### config.mk
export PLATFORM = ihp-sg13g2
export DESIGN_NAME = window_gen
export DESIGN_NICKNAME = d
export VERILOG_FILES = /design/src/rtl/conv_pkg.sv /design/src/rtl/line_buffer.sv /design/src/rtl/window_gen.sv
export SDC_FILE = /design/constraint.sdc
export NUM_CORES = 2
export LEC_CHECK = 0
export BUFFER_PORTS_ARGS = -buffer_cell sg13g2_buf_2
export CAP_MARGIN = 5
export CORE_MARGIN = 18
export CORE_UTILIZATION = 65
export CTS_BUF_LIST = sg13g2_buf_2 sg13g2_buf_4 sg13g2_buf_8
export DETAILED_ROUTE_END_ITERATION = 7
export GPL_ROUTABILITY_DRIVEN = 0
export MAX_ROUTING_LAYER = Metal4
export PLACE_DENSITY = 0.95
export SYNTH_ARGS = -nofsm -noshare
export SYNTH_HDL_FRONTEND = slang
export SYNTH_SLANG_ARGS = --single-unit
### constraint.sdc
create_clock -name clk -period 5.3 [get_ports clk]
set_clock_uncertainty 0.15 [all_clocks]
set_input_delay 1.06 -clock clk [delete_from_list [all_inputs] [get_ports clk]]
set_output_delay 1.06 -clock clk [all_outputs]
set_load 0.02 [all_outputs]
### src/rtl/conv_pkg.sv
// conv_pkg: definitions shared by the convolution datapath blocks.
//   cnt_width(dim)      - bits needed to count 0..dim-1 (at least 1)
//   win_width(k, pw)    - bits in a flattened k x k window of pw-bit pixels
//   win_idx(r, c, k)    - element slot of window element (r,c) in the flat vector
//   DEFAULT_FILTER_SIZE - window edge shared by window_gen and convolve
package conv_pkg;

    localparam int DEFAULT_FILTER_SIZE = 3;

    function automatic int cnt_width(input int dim);
        return (dim > 1) ? $clog2(dim) : 1;
    endfunction

    function automatic int win_width(input int k, input int pw);
        return k * k * pw;
    endfunction

    // Element (r,c) lives at bits [win_idx(r,c,k)*pw +: pw]; r=0 is the oldest row.
    function automatic int win_idx(input int r, input int c, input int k);
        return r * k + c;
    endfunction

endpackage

### src/rtl/line_buffer.sv
// line_buffer: single-row delay memory. Each word holds the K-1 previous rows'
// pixels for one column. Read and write share one address; the read is
// combinational, so it returns the word as it was before this cycle's write.
//   clk     - clock
//   wr_en   - write the word at addr on this edge
//   addr    - column address
//   wr_data - new word for addr
//   rd_data - current (pre-write) word at addr
module line_buffer
    import conv_pkg::*;
#(
    parameter int DEPTH = 128,
    parameter int WIDTH = 16
) (
    input  logic                        clk,
    input  logic                        wr_en,
    input  logic [cnt_width(DEPTH)-1:0] addr,
    input  logic [WIDTH-1:0]            wr_data,
    output logic [WIDTH-1:0]            rd_data
);

    logic [WIDTH-1:0] mem [DEPTH];

    // NOTE: storage arrays get no reset; a reset would block RAM inference and
    // stale words are always overwritten before they can reach the output.
    always_ff @(posedge clk) begin
        if (wr_en) begin
            mem[addr] <= wr_data;
        end
    end

    assign rd_data = mem[addr];

endmodule

### src/rtl/window_gen.sv
// window_gen: streaming KxK sliding-window generator.
// Raster-order pixels arrive on a valid/ready handshake; K-1 rows are held in a
// line buffer and the current KxK neighbourhood in a column shift array. Each
// accepted pixel that completes a stride-aligned window produces one registered
// window one cycle later.
//   clk, rst               - clock, synchronous active-high reset
//   pix_in/pix_valid       - input pixel stream
//   pix_ready              - pixel accepted this cycle when pix_valid is high
//   window_out             - flattened window, element (r,c) at (r*K+c)*PIXEL_WIDTH
//   window_valid/ready     - output handshake
//   win_row/win_col        - top-left coordinate of window_out
//   frame_done             - one-cycle pulse after the last pixel of a frame
module window_gen
    import conv_pkg::*;
#(
    parameter int IMAGE_WIDTH  = 128,
    parameter int IMAGE_HEIGHT = 128,
    parameter int FILTER_SIZE  = DEFAULT_FILTER_SIZE,
    parameter int PIXEL_WIDTH  = 8,
    parameter int STRIDE       = 1
) (
    input  logic                                          clk,
    input  logic                                          rst,
    input  logic [PIXEL_WIDTH-1:0]                        pix_in,
    input  logic                                          pix_valid,
    output logic                                          pix_ready,
    output logic [win_width(FILTER_SIZE, PIXEL_WIDTH)-1:0] window_out,
    output logic                                          window_valid,
    input  logic                                          window_ready,
    output logic [cnt_width(IMAGE_HEIGHT)-1:0]            win_row,
    output logic [cnt_width(IMAGE_WIDTH)-1:0]             win_col,
    output logic                                          frame_done
);

    localparam int K  = FILTER_SIZE;
    localparam int PW = PIXEL_WIDTH;
    localparam int RW = cnt_width(IMAGE_HEIGHT);
    localparam int CW = cnt_width(IMAGE_WIDTH);
    localparam int SW = cnt_width(STRIDE);

    localparam logic [CW-1:0] COL_LAST  = CW'(IMAGE_WIDTH - 1);
    localparam logic [RW-1:0] ROW_LAST  = RW'(IMAGE_HEIGHT - 1);
    localparam logic [CW-1:0] COL_FIRST = CW'(K - 1);
    localparam logic [RW-1:0] ROW_FIRST = RW'(K - 1);
    localparam logic [SW-1:0] S_RELOAD  = SW'(STRIDE - 1);

    logic [CW-1:0] col;
    logic [RW-1:0] row;
    // Stride phase down-counters: zero means this column/row is on the stride grid.
    logic [SW-1:0] x_cnt;
    logic [SW-1:0] y_cnt;

    logic [PW-1:0] win_q    [K][K];
    logic [PW-1:0] win_next [K][K];
    logic [win_width(K, PW)-1:0] win_flat;

    logic [(K-1)*PW-1:0] lb_rd;
    logic [(K-1)*PW-1:0] lb_wr;

    logic accept;
    logic col_last;
    logic row_last;
    logic col_hit;
    logic row_hit;
    logic qualify;

    assign pix_ready = !window_valid || window_ready;
    assign accept    = pix_valid && pix_ready;
    assign col_last  = (col == COL_LAST);
    assign row_last  = (row == ROW_LAST);
    assign col_hit   = (col >= COL_FIRST) && (x_cnt == '0);
    assign row_hit   = (row >= ROW_FIRST) && (y_cnt == '0);
    assign qualify   = accept && col_hit && row_hit;

    line_buffer #(
        .DEPTH (IMAGE_WIDTH),
        .WIDTH ((K - 1) * PW)
    ) u_line_buffer (
        .clk     (clk),
        .wr_en   (accept),
        .addr    (col),
        .wr_data (lb_wr),
        .rd_data (lb_rd)
    );

    // Column taps: slot r of the line-buffer word is row (row-(K-1)+r); the
    // incoming pixel is the newest row. The word written back drops the oldest
    // row and appends pix_in.
    // NOTE: every always_comb output is given a default first so no path can
    // leave it unassigned and infer a latch.
    always_comb begin
        lb_wr = '0;
        for (int r = 0; r < K; r++) begin
            for (int c = 0; c < K; c++) begin
                win_next[r][c] = win_q[r][c];
            end
        end
        for (int r = 0; r < K; r++) begin
            for (int c = 0; c < K - 1; c++) begin
                win_next[r][c] = win_q[r][c+1];
            end
        end
        for (int r = 0; r < K - 1; r++) begin
            win_next[r][K-1] = lb_rd[r*PW +: PW];
        end
        win_next[K-1][K-1] = pix_in;
        for (int r = 0; r < K - 2; r++) begin
            lb_wr[r*PW +: PW] = lb_rd[(r+1)*PW +: PW];
        end
        lb_wr[(K-2)*PW +: PW] = pix_in;
    end

    always_comb begin
        win_flat = '0;
        for (int r = 0; r < K; r++) begin
            for (int c = 0; c < K; c++) begin
                win_flat[win_idx(r, c, K)*PW +: PW] = win_next[r][c];
            end
        end
    end

    // Shift array holds only pixel data that is fully refilled before any
    // qualifying column, so it carries no reset.
    always_ff @(posedge clk) begin
        if (accept) begin
            win_q <= win_next;
        end
    end

    always_ff @(posedge clk) begin
        if (rst) begin
            col          <= '0;
            row          <= '0;
            x_cnt        <= '0;
            y_cnt        <= '0;
            window_valid <= 1'b0;
            window_out   <= '0;
            win_row      <= '0;
            win_col      <= '0;
            frame_done   <= 1'b0;
        end else begin
            frame_done <= accept && col_last && row_last;

            if (accept) begin
                if (col_last) begin
                    col   <= '0;
                    x_cnt <= '0;
                    if (row_last) begin
                        row   <= '0;
                        y_cnt <= '0;
                    end else begin
                        row <= row + RW'(1);
                        if (row >= ROW_FIRST) begin
                            y_cnt <= (y_cnt == '0) ? S_RELOAD : y_cnt - SW'(1);
                        end
                    end
                end else begin
                    col <= col + CW'(1);
                    if (col >= COL_FIRST) begin
                        x_cnt <= (x_cnt == '0) ? S_RELOAD : x_cnt - SW'(1);
                    end
                end
            end

            // A new window overrides the handshake clear, keeping the stream bubble-free.
            if (qualify) begin
                window_valid <= 1'b1;
                window_out   <= win_flat;
                win_row      <= row - ROW_FIRST;
                win_col      <= col - COL_FIRST;
            end else if (window_ready) begin
                window_valid <= 1'b0;
            end
        end
    end

endmodule

### ihp-sg13g2_excerpts/config.mk
# Excerpt of ihp-sg13g2/config.mk
# The design's config.mk overrides what is set with ?=.
export DONT_USE_CELLS += \
sg13g2_lgcp_1 \
sg13g2_sighold \
sg13g2_slgcp_1 \
sg13g2_dfrbp_2
export MIN_ROUTING_LAYER    ?= Metal2
export MAX_ROUTING_LAYER    ?= Metal5
### ihp-sg13g2_excerpts/tech.lef
# Excerpt of ihp-sg13g2/lef/sg13g2_tech.lef
LAYER Metal2
  TYPE ROUTING ;
  DIRECTION VERTICAL ;
  PITCH 0.48 ;
  WIDTH 0.20 ;
END Metal2
LAYER Metal3
  TYPE ROUTING ;
  DIRECTION HORIZONTAL ;
  PITCH 0.42 ;
  WIDTH 0.20 ;
END Metal3
LAYER Metal4
  TYPE ROUTING ;
  DIRECTION VERTICAL ;
  PITCH 0.48 ;
  WIDTH 0.20 ;
END Metal4
LAYER Metal5
  TYPE ROUTING ;
  DIRECTION HORIZONTAL ;
  PITCH 0.42 ;
  WIDTH 0.20 ;
END Metal5
# Excerpt of ihp-sg13g2/lef/sg13g2_stdcell.lef
SITE CoreSite
  CLASS CORE ;
  SIZE 0.48 BY 3.78 ;
END CoreSite
### ihp-sg13g2_excerpts/setRC.tcl
# Excerpt of ihp-sg13g2/setRC.tcl
# Resistance in kohm and capacitance in pF, per um of wire. Final timing uses extracted values instead.
set_layer_rc -layer Metal2 -resistance 2.53519E-03 -capacitance 1.69121E-04
set_layer_rc -layer Metal3 -resistance 1.54329E-03 -capacitance 1.82832E-04
set_layer_rc -layer Metal4 -resistance 6.31424E-04 -capacitance 1.66454E-04
set_layer_rc -layer Metal5 -resistance 6.84051E-04 -capacitance 8.57431E-05
set_wire_rc -signal -resistance 2.07259E-03 -capacitance 1.73072E-04
set_wire_rc -clock -resistance 2.48603E-03 -capacitance 1.44812E-04
### ihp-sg13g2_excerpts/cells.lib
/* An excerpt, not the whole library; the values are those that the flow read. It holds, for a
   selection of cell families, the type with the most total area after synthesis. Some cells of the
   worst setup path after layout are included. Delay tables are given for some arcs of that path,
   cut to the rows and columns near its slews and loads. Where several tables fit an arc's edges,
   the slowest sets its delay; tables that set no delay on this path are left out. Other cells,
   attributes and tables are omitted. */
/* ihp-sg13g2/lib/sg13g2_stdcell_typ_1p20V_25C.lib */
library (sg13g2_stdcell_typ_1p20V_25C) {
  delay_model : table_lookup;
  capacitive_load_unit (1,pf);
  leakage_power_unit : "1pW";
  time_unit : "1ns";
  voltage_unit : "1V";
  nom_temperature : 25;
  nom_voltage : 1.2;
  operating_conditions (sg13g2_stdcell_typ_1p20V_25C) {
    process : 1;
    temperature : 25;
    voltage : 1.2;
  }
  lu_table_template (TIMING_DELAY_7x7ds1) {
    variable_1 : input_net_transition;
    variable_2 : total_output_net_capacitance;
  }
  cell (sg13g2_a21oi_1) {
    area : 9.072;
    pin (Y) {
      direction : "output";
      function : "!((A1*A2)+B1)";
      timing () {
        related_pin : "B1";
        timing_sense : negative_unate;
        timing_type : combinational;
        when : "(A1 * !A2)";
        cell_rise (TIMING_DELAY_7x7ds1) {
          index_1 ("0.174, 0.3294");
          index_2 ("0.039, 0.0648, 0.108");
          values ( \
            "0.338496, 0.488213, 0.738568", \
            "0.407092, 0.56081, 0.811394" \
          );
        }
      }
    }
    pin (A1) {
      direction : "input";
      capacitance : 0.00301392;
    }
    pin (A2) {
      direction : "input";
      capacitance : 0.00304949;
    }
    pin (B1) {
      direction : "input";
      capacitance : 0.00287829;
    }
  }
  cell (sg13g2_buf_2) {
    area : 9.072;
    pin (X) {
      direction : "output";
      function : "A";
      timing () {
        related_pin : "A";
        timing_sense : positive_unate;
        timing_type : combinational;
        cell_rise (TIMING_DELAY_7x7ds1) {
          index_1 ("0.0186, 0.0966, 0.174, 0.3294, 0.6408");
          index_2 ("0.078, 0.1296");
          values ( \
            "0.169967, 0.241918", \
            "0.20844, 0.280341", \
            "0.234213, 0.306203", \
            "0.272788, 0.344359", \
            "0.330368, 0.401223" \
          );
        }
      }
    }
    pin (A) {
      direction : "input";
      capacitance : 0.00261926;
    }
  }
  cell (sg13g2_buf_8) {
    area : 23.5872;
    cell_leakage_power : 692.69;
    pin (X) {
      direction : "output";
      function : "A";
    }
    pin (A) {
      direction : "input";
      capacitance : 0.00856578;
    }
  }
  cell (sg13g2_dfrbpq_1) {
    area : 48.9888;
    cell_leakage_power : 510.516;
    pin (Q) {
      direction : "output";
      function : "IQ";
      timing () {
        related_pin : "CLK";
        timing_sense : non_unate;
        timing_type : rising_edge;
        cell_rise (TIMING_DELAY_7x7ds1) {
          index_1 ("0.0186, 0.0966");
          index_2 ("0.0234, 0.039, 0.0648, 0.108");
          values ( \
            "0.221556, 0.264872, 0.336742, 0.456284", \
            "0.259702, 0.303134, 0.374646, 0.494267" \
          );
        }
      }
    }
    pin (CLK) {
      direction : "input";
      capacitance : 0.00276968;
    }
    pin (D) {
      direction : "input";
      capacitance : 0.00141962;
    }
    pin (RESET_B) {
      direction : "input";
      capacitance : 0.00508666;
    }
    ff (IQ,IQN) {
      clear : "RESET_B'";
      clocked_on : "CLK";
      next_state : "D";
    }
  }
  cell (sg13g2_mux2_1) {
    area : 18.144;
    cell_leakage_power : 246.339;
    pin (X) {
      direction : "output";
      function : "(!S*A0)+(S*A1)";
    }
    pin (A0) {
      direction : "input";
      capacitance : 0.00278055;
    }
    pin (A1) {
      direction : "input";
      capacitance : 0.00288461;
    }
    pin (S) {
      direction : "input";
      capacitance : 0.00505031;
    }
  }
  cell (sg13g2_mux4_1) {
    area : 38.1024;
    pin (X) {
      direction : "output";
      function : "(A0*(!S0*!S1))+(A1*(S0*!S1))+(A2*(!S0*S1))+(A3*(S0*S1))";
      timing () {
        related_pin : "S0";
        timing_sense : negative_unate;
        timing_type : combinational;
        when : "(A2 * !A3 * S1)";
        cell_fall (TIMING_DELAY_7x7ds1) {
          index_1 ("0.174, 0.3294, 0.6408");
          index_2 ("0.001, 0.0234");
          values ( \
            "0.259685, 0.3404", \
            "0.296848, 0.377372", \
            "0.352369, 0.433161" \
          );
        }
      }
    }
    pin (A0) {
      direction : "input";
      capacitance : 0.0027824;
    }
    pin (A1) {
      direction : "input";
      capacitance : 0.00275974;
    }
    pin (A2) {
      direction : "input";
      capacitance : 0.00278105;
    }
    pin (A3) {
      direction : "input";
      capacitance : 0.00284281;
    }
    pin (S0) {
      direction : "input";
      capacitance : 0.00824878;
    }
    pin (S1) {
      direction : "input";
      capacitance : 0.00501805;
    }
  }
  cell (sg13g2_nand2_1) {
    area : 7.2576;
    cell_leakage_power : 81.2456;
    pin (Y) {
      direction : "output";
      function : "!(A*B)";
    }
    pin (A) {
      direction : "input";
      capacitance : 0.00288593;
    }
    pin (B) {
      direction : "input";
      capacitance : 0.00297812;
    }
  }
  cell (sg13g2_o21ai_1) {
    area : 9.072;
    cell_leakage_power : 126.64;
    pin (Y) {
      direction : "output";
      function : "!((A1+A2)*B1)";
      timing () {
        related_pin : "A2";
        timing_sense : negative_unate;
        timing_type : combinational;
        cell_rise (TIMING_DELAY_7x7ds1) {
          index_1 ("0.0186, 0.0966, 0.174");
          index_2 ("0.039, 0.0648");
          values ( \
            "0.323736, 0.501108", \
            "0.359716, 0.537206", \
            "0.394957, 0.572486" \
          );
        }
      }
    }
    pin (A1) {
      direction : "input";
      capacitance : 0.00337155;
    }
    pin (A2) {
      direction : "input";
      capacitance : 0.0033406;
    }
    pin (B1) {
      direction : "input";
      capacitance : 0.00320963;
    }
  }
}
After elaboration in Yosys (flattened, before gate mapping)

Memory sizes are Yosys's and may differ from the RTL's. A register that Yosys moved wholly into a read port is not among the register bits.
Cells that the tools add are included.

Register bits: 152
Memory bits (writable): 2,048
Input port bits: 12
Output and inout port bits: 89
Logic and storage cells: 57
Memories: 1

Memories:

| name              | words | bits a word | read ports | clocked after Yosys merged registers in | write ports | RTL line          | source |
|---|---|---|---|---|---|---|---|
| u_line_buffer.mem | 128   | 16          | 1          | 1                                       | 1           | line_buffer.sv:22 | `logic [WIDTH-1:0] mem [DEPTH];` |

$add $sub $neg: 6
Magnitude comparators: 2
Equality and inequality tests: 2
Muxes and demuxes: 14
Bitwise operators: 2
Reductions and logical operators: 15

Operators by type and width:

| cell                                                                  | count |
|---|---|
| 7-bit 2-to-1 mux                                                      | 4 |
| 7-bit by 1-bit adder with 7-bit output, second input constant         | 2 |
| 7-bit equality test, second input constant                            | 2 |
| 7-bit by 2-bit >= comparator with 1-bit output, second input constant | 2 |
| 7-bit by 2-bit subtractor with 7-bit output, second input constant    | 2 |
| 1-bit 2-to-1 mux                                                      | 10 |
| 1-bit logical AND                                                     | 7 |
| 2-bit nonzero test                                                    | 3 |
| 2-bit AND reduction                                                   | 2 |
| 3-bit AND reduction                                                   | 1 |
| 1-bit inverter                                                        | 2 |
| 1-bit subtractor, second input constant                               | 2 |
| 1-bit logical NOT                                                     | 1 |
| 1-bit logical OR                                                      | 1 |

Longest topological paths before layout

Depth in word-level cells: 6
Mapped depth: 14
Gate-level depth less buffers: 8

Modules after synthesis

A second synthesis with hierarchy kept.

Cell total of the unflattened synthesis: 7,621
Area, all modules: 192,698.1 um^2

By module, submodules not included:

| module      | instances | cells an instance | area an instance (um^2) | seq. area each (um^2) |
|---|---|---|---|---|
| line_buffer | 1         | 7,033             | 179,737.9               | 100,329.1 |
| window_gen  | 1         | 588               | 12,960.3                | 7,348.3 |

Least setup slack after synthesis

No wires, ideal clock.

Path kind: input to register
Start: input port window_ready
End: memory u_line_buffer.mem[63][10]
Library setup time: 0.118 ns
Data arrival time: 2.166 ns
Slack: 2.866 ns
Stages: 11
Path buffers: 5
Cell sequence: nand2b_1 -> buf_4 -> and2_1 -> buf_2 -> and3_1 -> buf_4 -> nand2_1 -> or3_1 -> buf_2 -> buf_4 -> mux2_1

Cells in the longest elaborated chain, start to end: 4

Ends and longest elaborated chain:

| item                                   | RTL line          | source |
|---|---|---|
| from (decl)                            | window_gen.sv:29  | `input logic window_ready,` |
| 1-bit logical OR                       | window_gen.sv:67  | `assign pix_ready = !window_valid \|\| window_ready;` |
| via pix_ready                          | window_gen.sv:26  | `output logic pix_ready,` |
| 1-bit logical AND                      | window_gen.sv:68  | `assign accept = pix_valid && pix_ready;` |
| 1-bit 2-to-1 mux                       | line_buffer.sv:27 | `if (wr_en) begin` |
| 1-bit 2-to-1 mux (not written as such) | line_buffer.sv:28 | `mem[addr] <= wr_data;` |
| to (decl)                              | line_buffer.sv:22 |  |

The timed path passes the listed nets, and every way through them passes these cells.

The excerpt's cells in the synthesized netlist

Cells by type:

| cell                          | count | total area (um^2) |
|---|---|---|
| dfrbpq_1                      | 2,205 | 108,020.3 |
| mux2_1                        | 1,174 | 21,301.1 |
| mux4_1                        | 508   | 19,356.0 |
| o21ai_1                       | 1,098 | 9,961.1 |
| nand2_1                       | 1,335 | 9,688.9 |
| buf_8                         | 175   | 4,127.8 |
| buf_2                         | 233   | 2,113.8 |
| a21oi_1                       | 186   | 1,687.4 |
| types not in the excerpt (31) | 1,181 | 14,244.2 |
| all cells                     | 8,095 | 190,500.4 |

Cell delays on the worst setup path of the routed design

Loads are pin plus wire capacitance. Wire resistance can move a delay away from a plain table lookup.

Path kind: register to register
Clock arrival at the launching flip-flop: 0.5439 ns

Arc by arc:

| cell     | timing arc | transitions | wire delay to the input (ns) | input transition (ns) | fanout | load (pF) | arc delay (ns) | arrival at the output (ns) |
|---|---|---|---|---|---|---|---|---|
| dfrbpq_1 | CLK->Q     | rise->rise  | 0.0000                       | 0.0393                | 7      | 0.0527    | 0.3101         | 0.8540 |
| buf_2    | A->X       | rise->rise  | 0.0060                       | 0.2176                | 8      | 0.0809    | 0.2405         | 1.1005 |
| buf_2    | A->X       | rise->rise  | 0.0135                       | 0.1739                | 8      | 0.1062    | 0.2613         | 1.3753 |
| buf_1    | A->X       | rise->rise  | 0.0203                       | 0.2264                | 8      | 0.1014    | 0.3928         | 1.7884 |
| mux4_1   | S0->X      | rise->fall  | 0.0073                       | 0.4136                | 1      | 0.0120    | 0.3508         | 2.1465 |
| mux4_1   | A3->X      | fall->fall  | 0.0011                       | 0.0724                | 1      | 0.0129    | 0.2353         | 2.3829 |
| o21ai_1  | A2->Y      | fall->rise  | 0.0009                       | 0.0762                | 1      | 0.0633    | 0.5117         | 2.8955 |
| o21ai_1  | A1->Y      | rise->fall  | 0.0094                       | 0.6429                | 1      | 0.0188    | 0.2877         | 3.1926 |
| a21oi_1  | B1->Y      | fall->rise  | 0.0024                       | 0.2153                | 8      | 0.0749    | 0.5570         | 3.7520 |
| buf_2    | A->X       | rise->rise  | 0.0085                       | 0.6316                | 7      | 0.0947    | 0.3449         | 4.1054 |
| buf_1    | A->X       | rise->rise  | 0.0119                       | 0.2023                | 8      | 0.0787    | 0.3210         | 4.4383 |
| buf_1    | A->X       | rise->rise  | 0.0182                       | 0.3268                | 8      | 0.0515    | 0.2775         | 4.7340 |
| o21ai_1  | A1->Y      | rise->fall  | 0.0046                       | 0.2145                | 1      | 0.0102    | 0.1456         | 4.8842 |

Data arrival time: 4.8852 ns
Data required time: 5.5508 ns
Slack: 0.6656 ns

==> impl_results.md <==
- Port bufs: 100
- Slew headroom: about 50%
- Fillers: slightly below 10000
- Area leader, netlist: dfrbpq_1
- Setup TNS: 0 ns
- Vias: 85100
- Post-DP Area: around 200000 µm²
- CORE AREA: slightly below 300000 µm²
- Final ANT Viol Nets: 0
- Seq cells post-synth: 2205
- Crit path max-delay cell type: a21oi_1
- Pins Over Slew Limit: 0
- Most frequent cells in the layout: dfrbpq_1, tiehi, nand2_1
- I/O pin cnt: approximately 100
- Resized cells post-CTS: 0
- DRT Pass-1 Iters: 8
- Pleak: 6.70 µW
- Worst Path Required: between 5 and 6 ns
- Hold Buf Count CTS: 0
- Mean number of vias per cell: ~7.8
- First-pass GRT wire length: ~730 mm
- Max-fanout violation count: 1
- Initial antenna violation count: 0
- Pwr dens: between 150 and 200 nW/µm²
- Startpoint types: flop
- Clock Latency Late Sink: 0.55 ns
- Well tap count: 0
- Diode count: 0
- # DRC: 2
- Post-route cell area: between 200000 and 250000 µm²
- Final Hold Viols: 0
- Crit-path cells: buf_2 -> buf_2 -> buf_1 -> mux4_1 -> mux4_1 -> o21ai_1 -> o21ai_1 -> a21oi_1 -> buf_2 -> buf_1 -> buf_1 -> o21ai_1
- Total GRT Usage: roughly a quarter
- Count of buffer and inverter cells on the critical path: 6
- Synth-to-layout area growth: 10.4%
- Synthesis Warnings: 1
- Vias in the first global route: about 80000
- Starting density of the core: between 60 and 70%
- Yosys cell types: 39
- Gate Count Post-Synth: approximately 8100
- CTS tree: built
- Total setup buffers inserted after CTS: 0
- Nets: between 10000 and 15000
- Max H-tree Level: 6
- Status: complete, but fails checks
- CTS max path bufs: 4
- Worst-path clk slew: ~0.040 ns
- Cells taking the most area after synthesis: dfrbpq_1, mux2_1, mux4_1
- Post-place setup slack: 1.06 ns
- Failing checks: DRC, fanout limit
- Max Freq: ~0.22 GHz
- Total Routed Length: between 500 and 600 mm
- Worst Hold Class: reg -> reg
- Post-synthesis cell area: around 190000 µm²
- Top Family by Delay on Critical Path: buffers and inverters
- Die Area: between 300000 and 400000 µm²
- Final setup margin: 0.666 ns
- WP data arrival: just under 5 ns
- Share of the synthesized area in the top cell type: between 50% and 60%
- Final period util: roughly 90%
- RSZ-0062 raised after global routing: false
- Pin count of the biggest net entering global routing: 17
- TritonCTS Buffers: ~360
- DRT iter0 DRCs: 11600
- Die Span Y: 577 µm
- Critical Path End Type: flop
- Row cnt: approximately 140
- Slew @ Worst Pin: approximately 1.3 ns
- Max-cap violation count: 0
- Crit Path Category: reg -> reg
- Tot Pwr: roughly 36000 µW
- Finished Layout Cells: 10900
- Placed wire-length estimate: around 340 mm
- Synth Area per Inst: 23.5 µm²
- Placed Cells: about 11000
- Root Buffer: buf_8
- Num Clock Sinks: approximately 2200
- Critical Path Fanout Max: 8
- Slowest Stage Delay on Critical Path: around 0.56 ns
- Layout cell share with drive strength beyond 1: 5.10%
- Seq/Total Area, Yosys: ~57%
- # setup viols final: 0
- Die X: 577 µm
- Min cycle time layout: ~4.6 ns
- Remaining Overflow, GRT: 0
- Worst vdd ir: roughly 3700 µV
- DR WL/cell: ~47 µm
==> cells by family (layout without fill, tap and decap cells) <==
| logic type | after synthesis | in the layout | synth area share, % |
|---|---|---|---|
| compound gates | 1411 | 1411 | 6.94 |
| xor+xnor | 13 | 13 | 0.0991 |
| buf+inv | 966 | 1589 | 7.65 |
| flops | 2205 | 2205 | 56.7 |
| mux | 1683 | 1683 | 21.4 |
| other cells | 1 | 2205 | 0.00381 |
| simple gates | 1816 | 1816 | 7.25 |
==> power breakdown <==
group / switching [µW] / internal, µW
registers: 151 / 22900
logic: 1760 / 808
clock network: 4590 / 5580
total: 6490 / 29300
==> layout make-up <==
class                      instances  area (µm²)  share of cell area [%]
clock inverter                     2        12.7                 0.00604
tie                             2205       16000                    7.61
inverter                          18         111                  0.0526
sequential                      2205      108000                    51.4
clock buffer                     401        9460                    4.50
multi-input combinational       4923       67900                    32.3
timing repair buffer            1168        8740                    4.16
==> through the flow <==
| step | hold slack [ns] | util [%] |
|---|---|---|
| after floorplan | 0.110 | - |
| after global placement | 0.120 | 69.1 |
| after detailed placement | 0.125 | 69.1 |
| after CTS | 0.134 | 72.4 |
| after global routing | 0.145 | 72.4 |
| final | 0.134 | 72.4 |
==> routing by layer <==
layer   track usage (%)  up-vias  wire (µm)  share of wire [%]
Metal5                -        -          0                  0
Metal4             4.53        0      85000                 17
Metal3             26.6     9590     201000                 39
Metal2             47.2    41200     226000                 44
Metal1                -    34200          -                  -
==> flip-flops by register name, indices dropped and copies added (netlist names), named ones only <==
| register | flops |
|---|---|
| u_line_buffer.mem | 2048 |
| window_out | 72 |
| win_flat | 48 |
| col | 7 |
| row | 7 |
| win_col | 7 |
| win_row | 7 |
| frame_done | 1 |
| window_valid | 1 |
==> tightest hold or removal path: stages (launching register included) <==
cell      delay (ns)
dfrbpq_1        0.18
nand2_1         0.04
o21ai_1         0.04
==> Yosys cell counts, drive strengths merged <==
cell type     n
buf         948
nor2b        30
and2         29
a21o         13
xnor2         7
mux2       1175
inv          18
mux4        508
nand2      1338
or3           4
or2          13
nand3        37
xor2          6
nand4        20
a221oi       48
nor2        221
a21oi       186
a22oi        66
tiehi         1
nand2b       82
dfrbpq     2205
o21ai      1098
and3          3
nand3b        3
nor4          9
or4           1
nor3         26
==> final timing paths <==
check / startpoint / to / slack (ns) / depth (start not counted)
worst max-delay path: flop / u_line_buffer.mem[112][7]$_DFFE_PP_ / 0.67 / 12
worst min-delay path: u_line_buffer.mem[102][7]$_DFFE_PP_ / u_line_buffer.mem[102][7]$_DFFE_PP_ / 0.13 / 2
worst max register to register: flop / u_line_buffer.mem[112][7]$_DFFE_PP_ / 0.67 / 12
worst min register to register: u_line_buffer.mem[102][7]$_DFFE_PP_ / u_line_buffer.mem[102][7]$_DFFE_PP_ / 0.13 / 2
No activity file was read; power rests on OpenSTA's default activity.
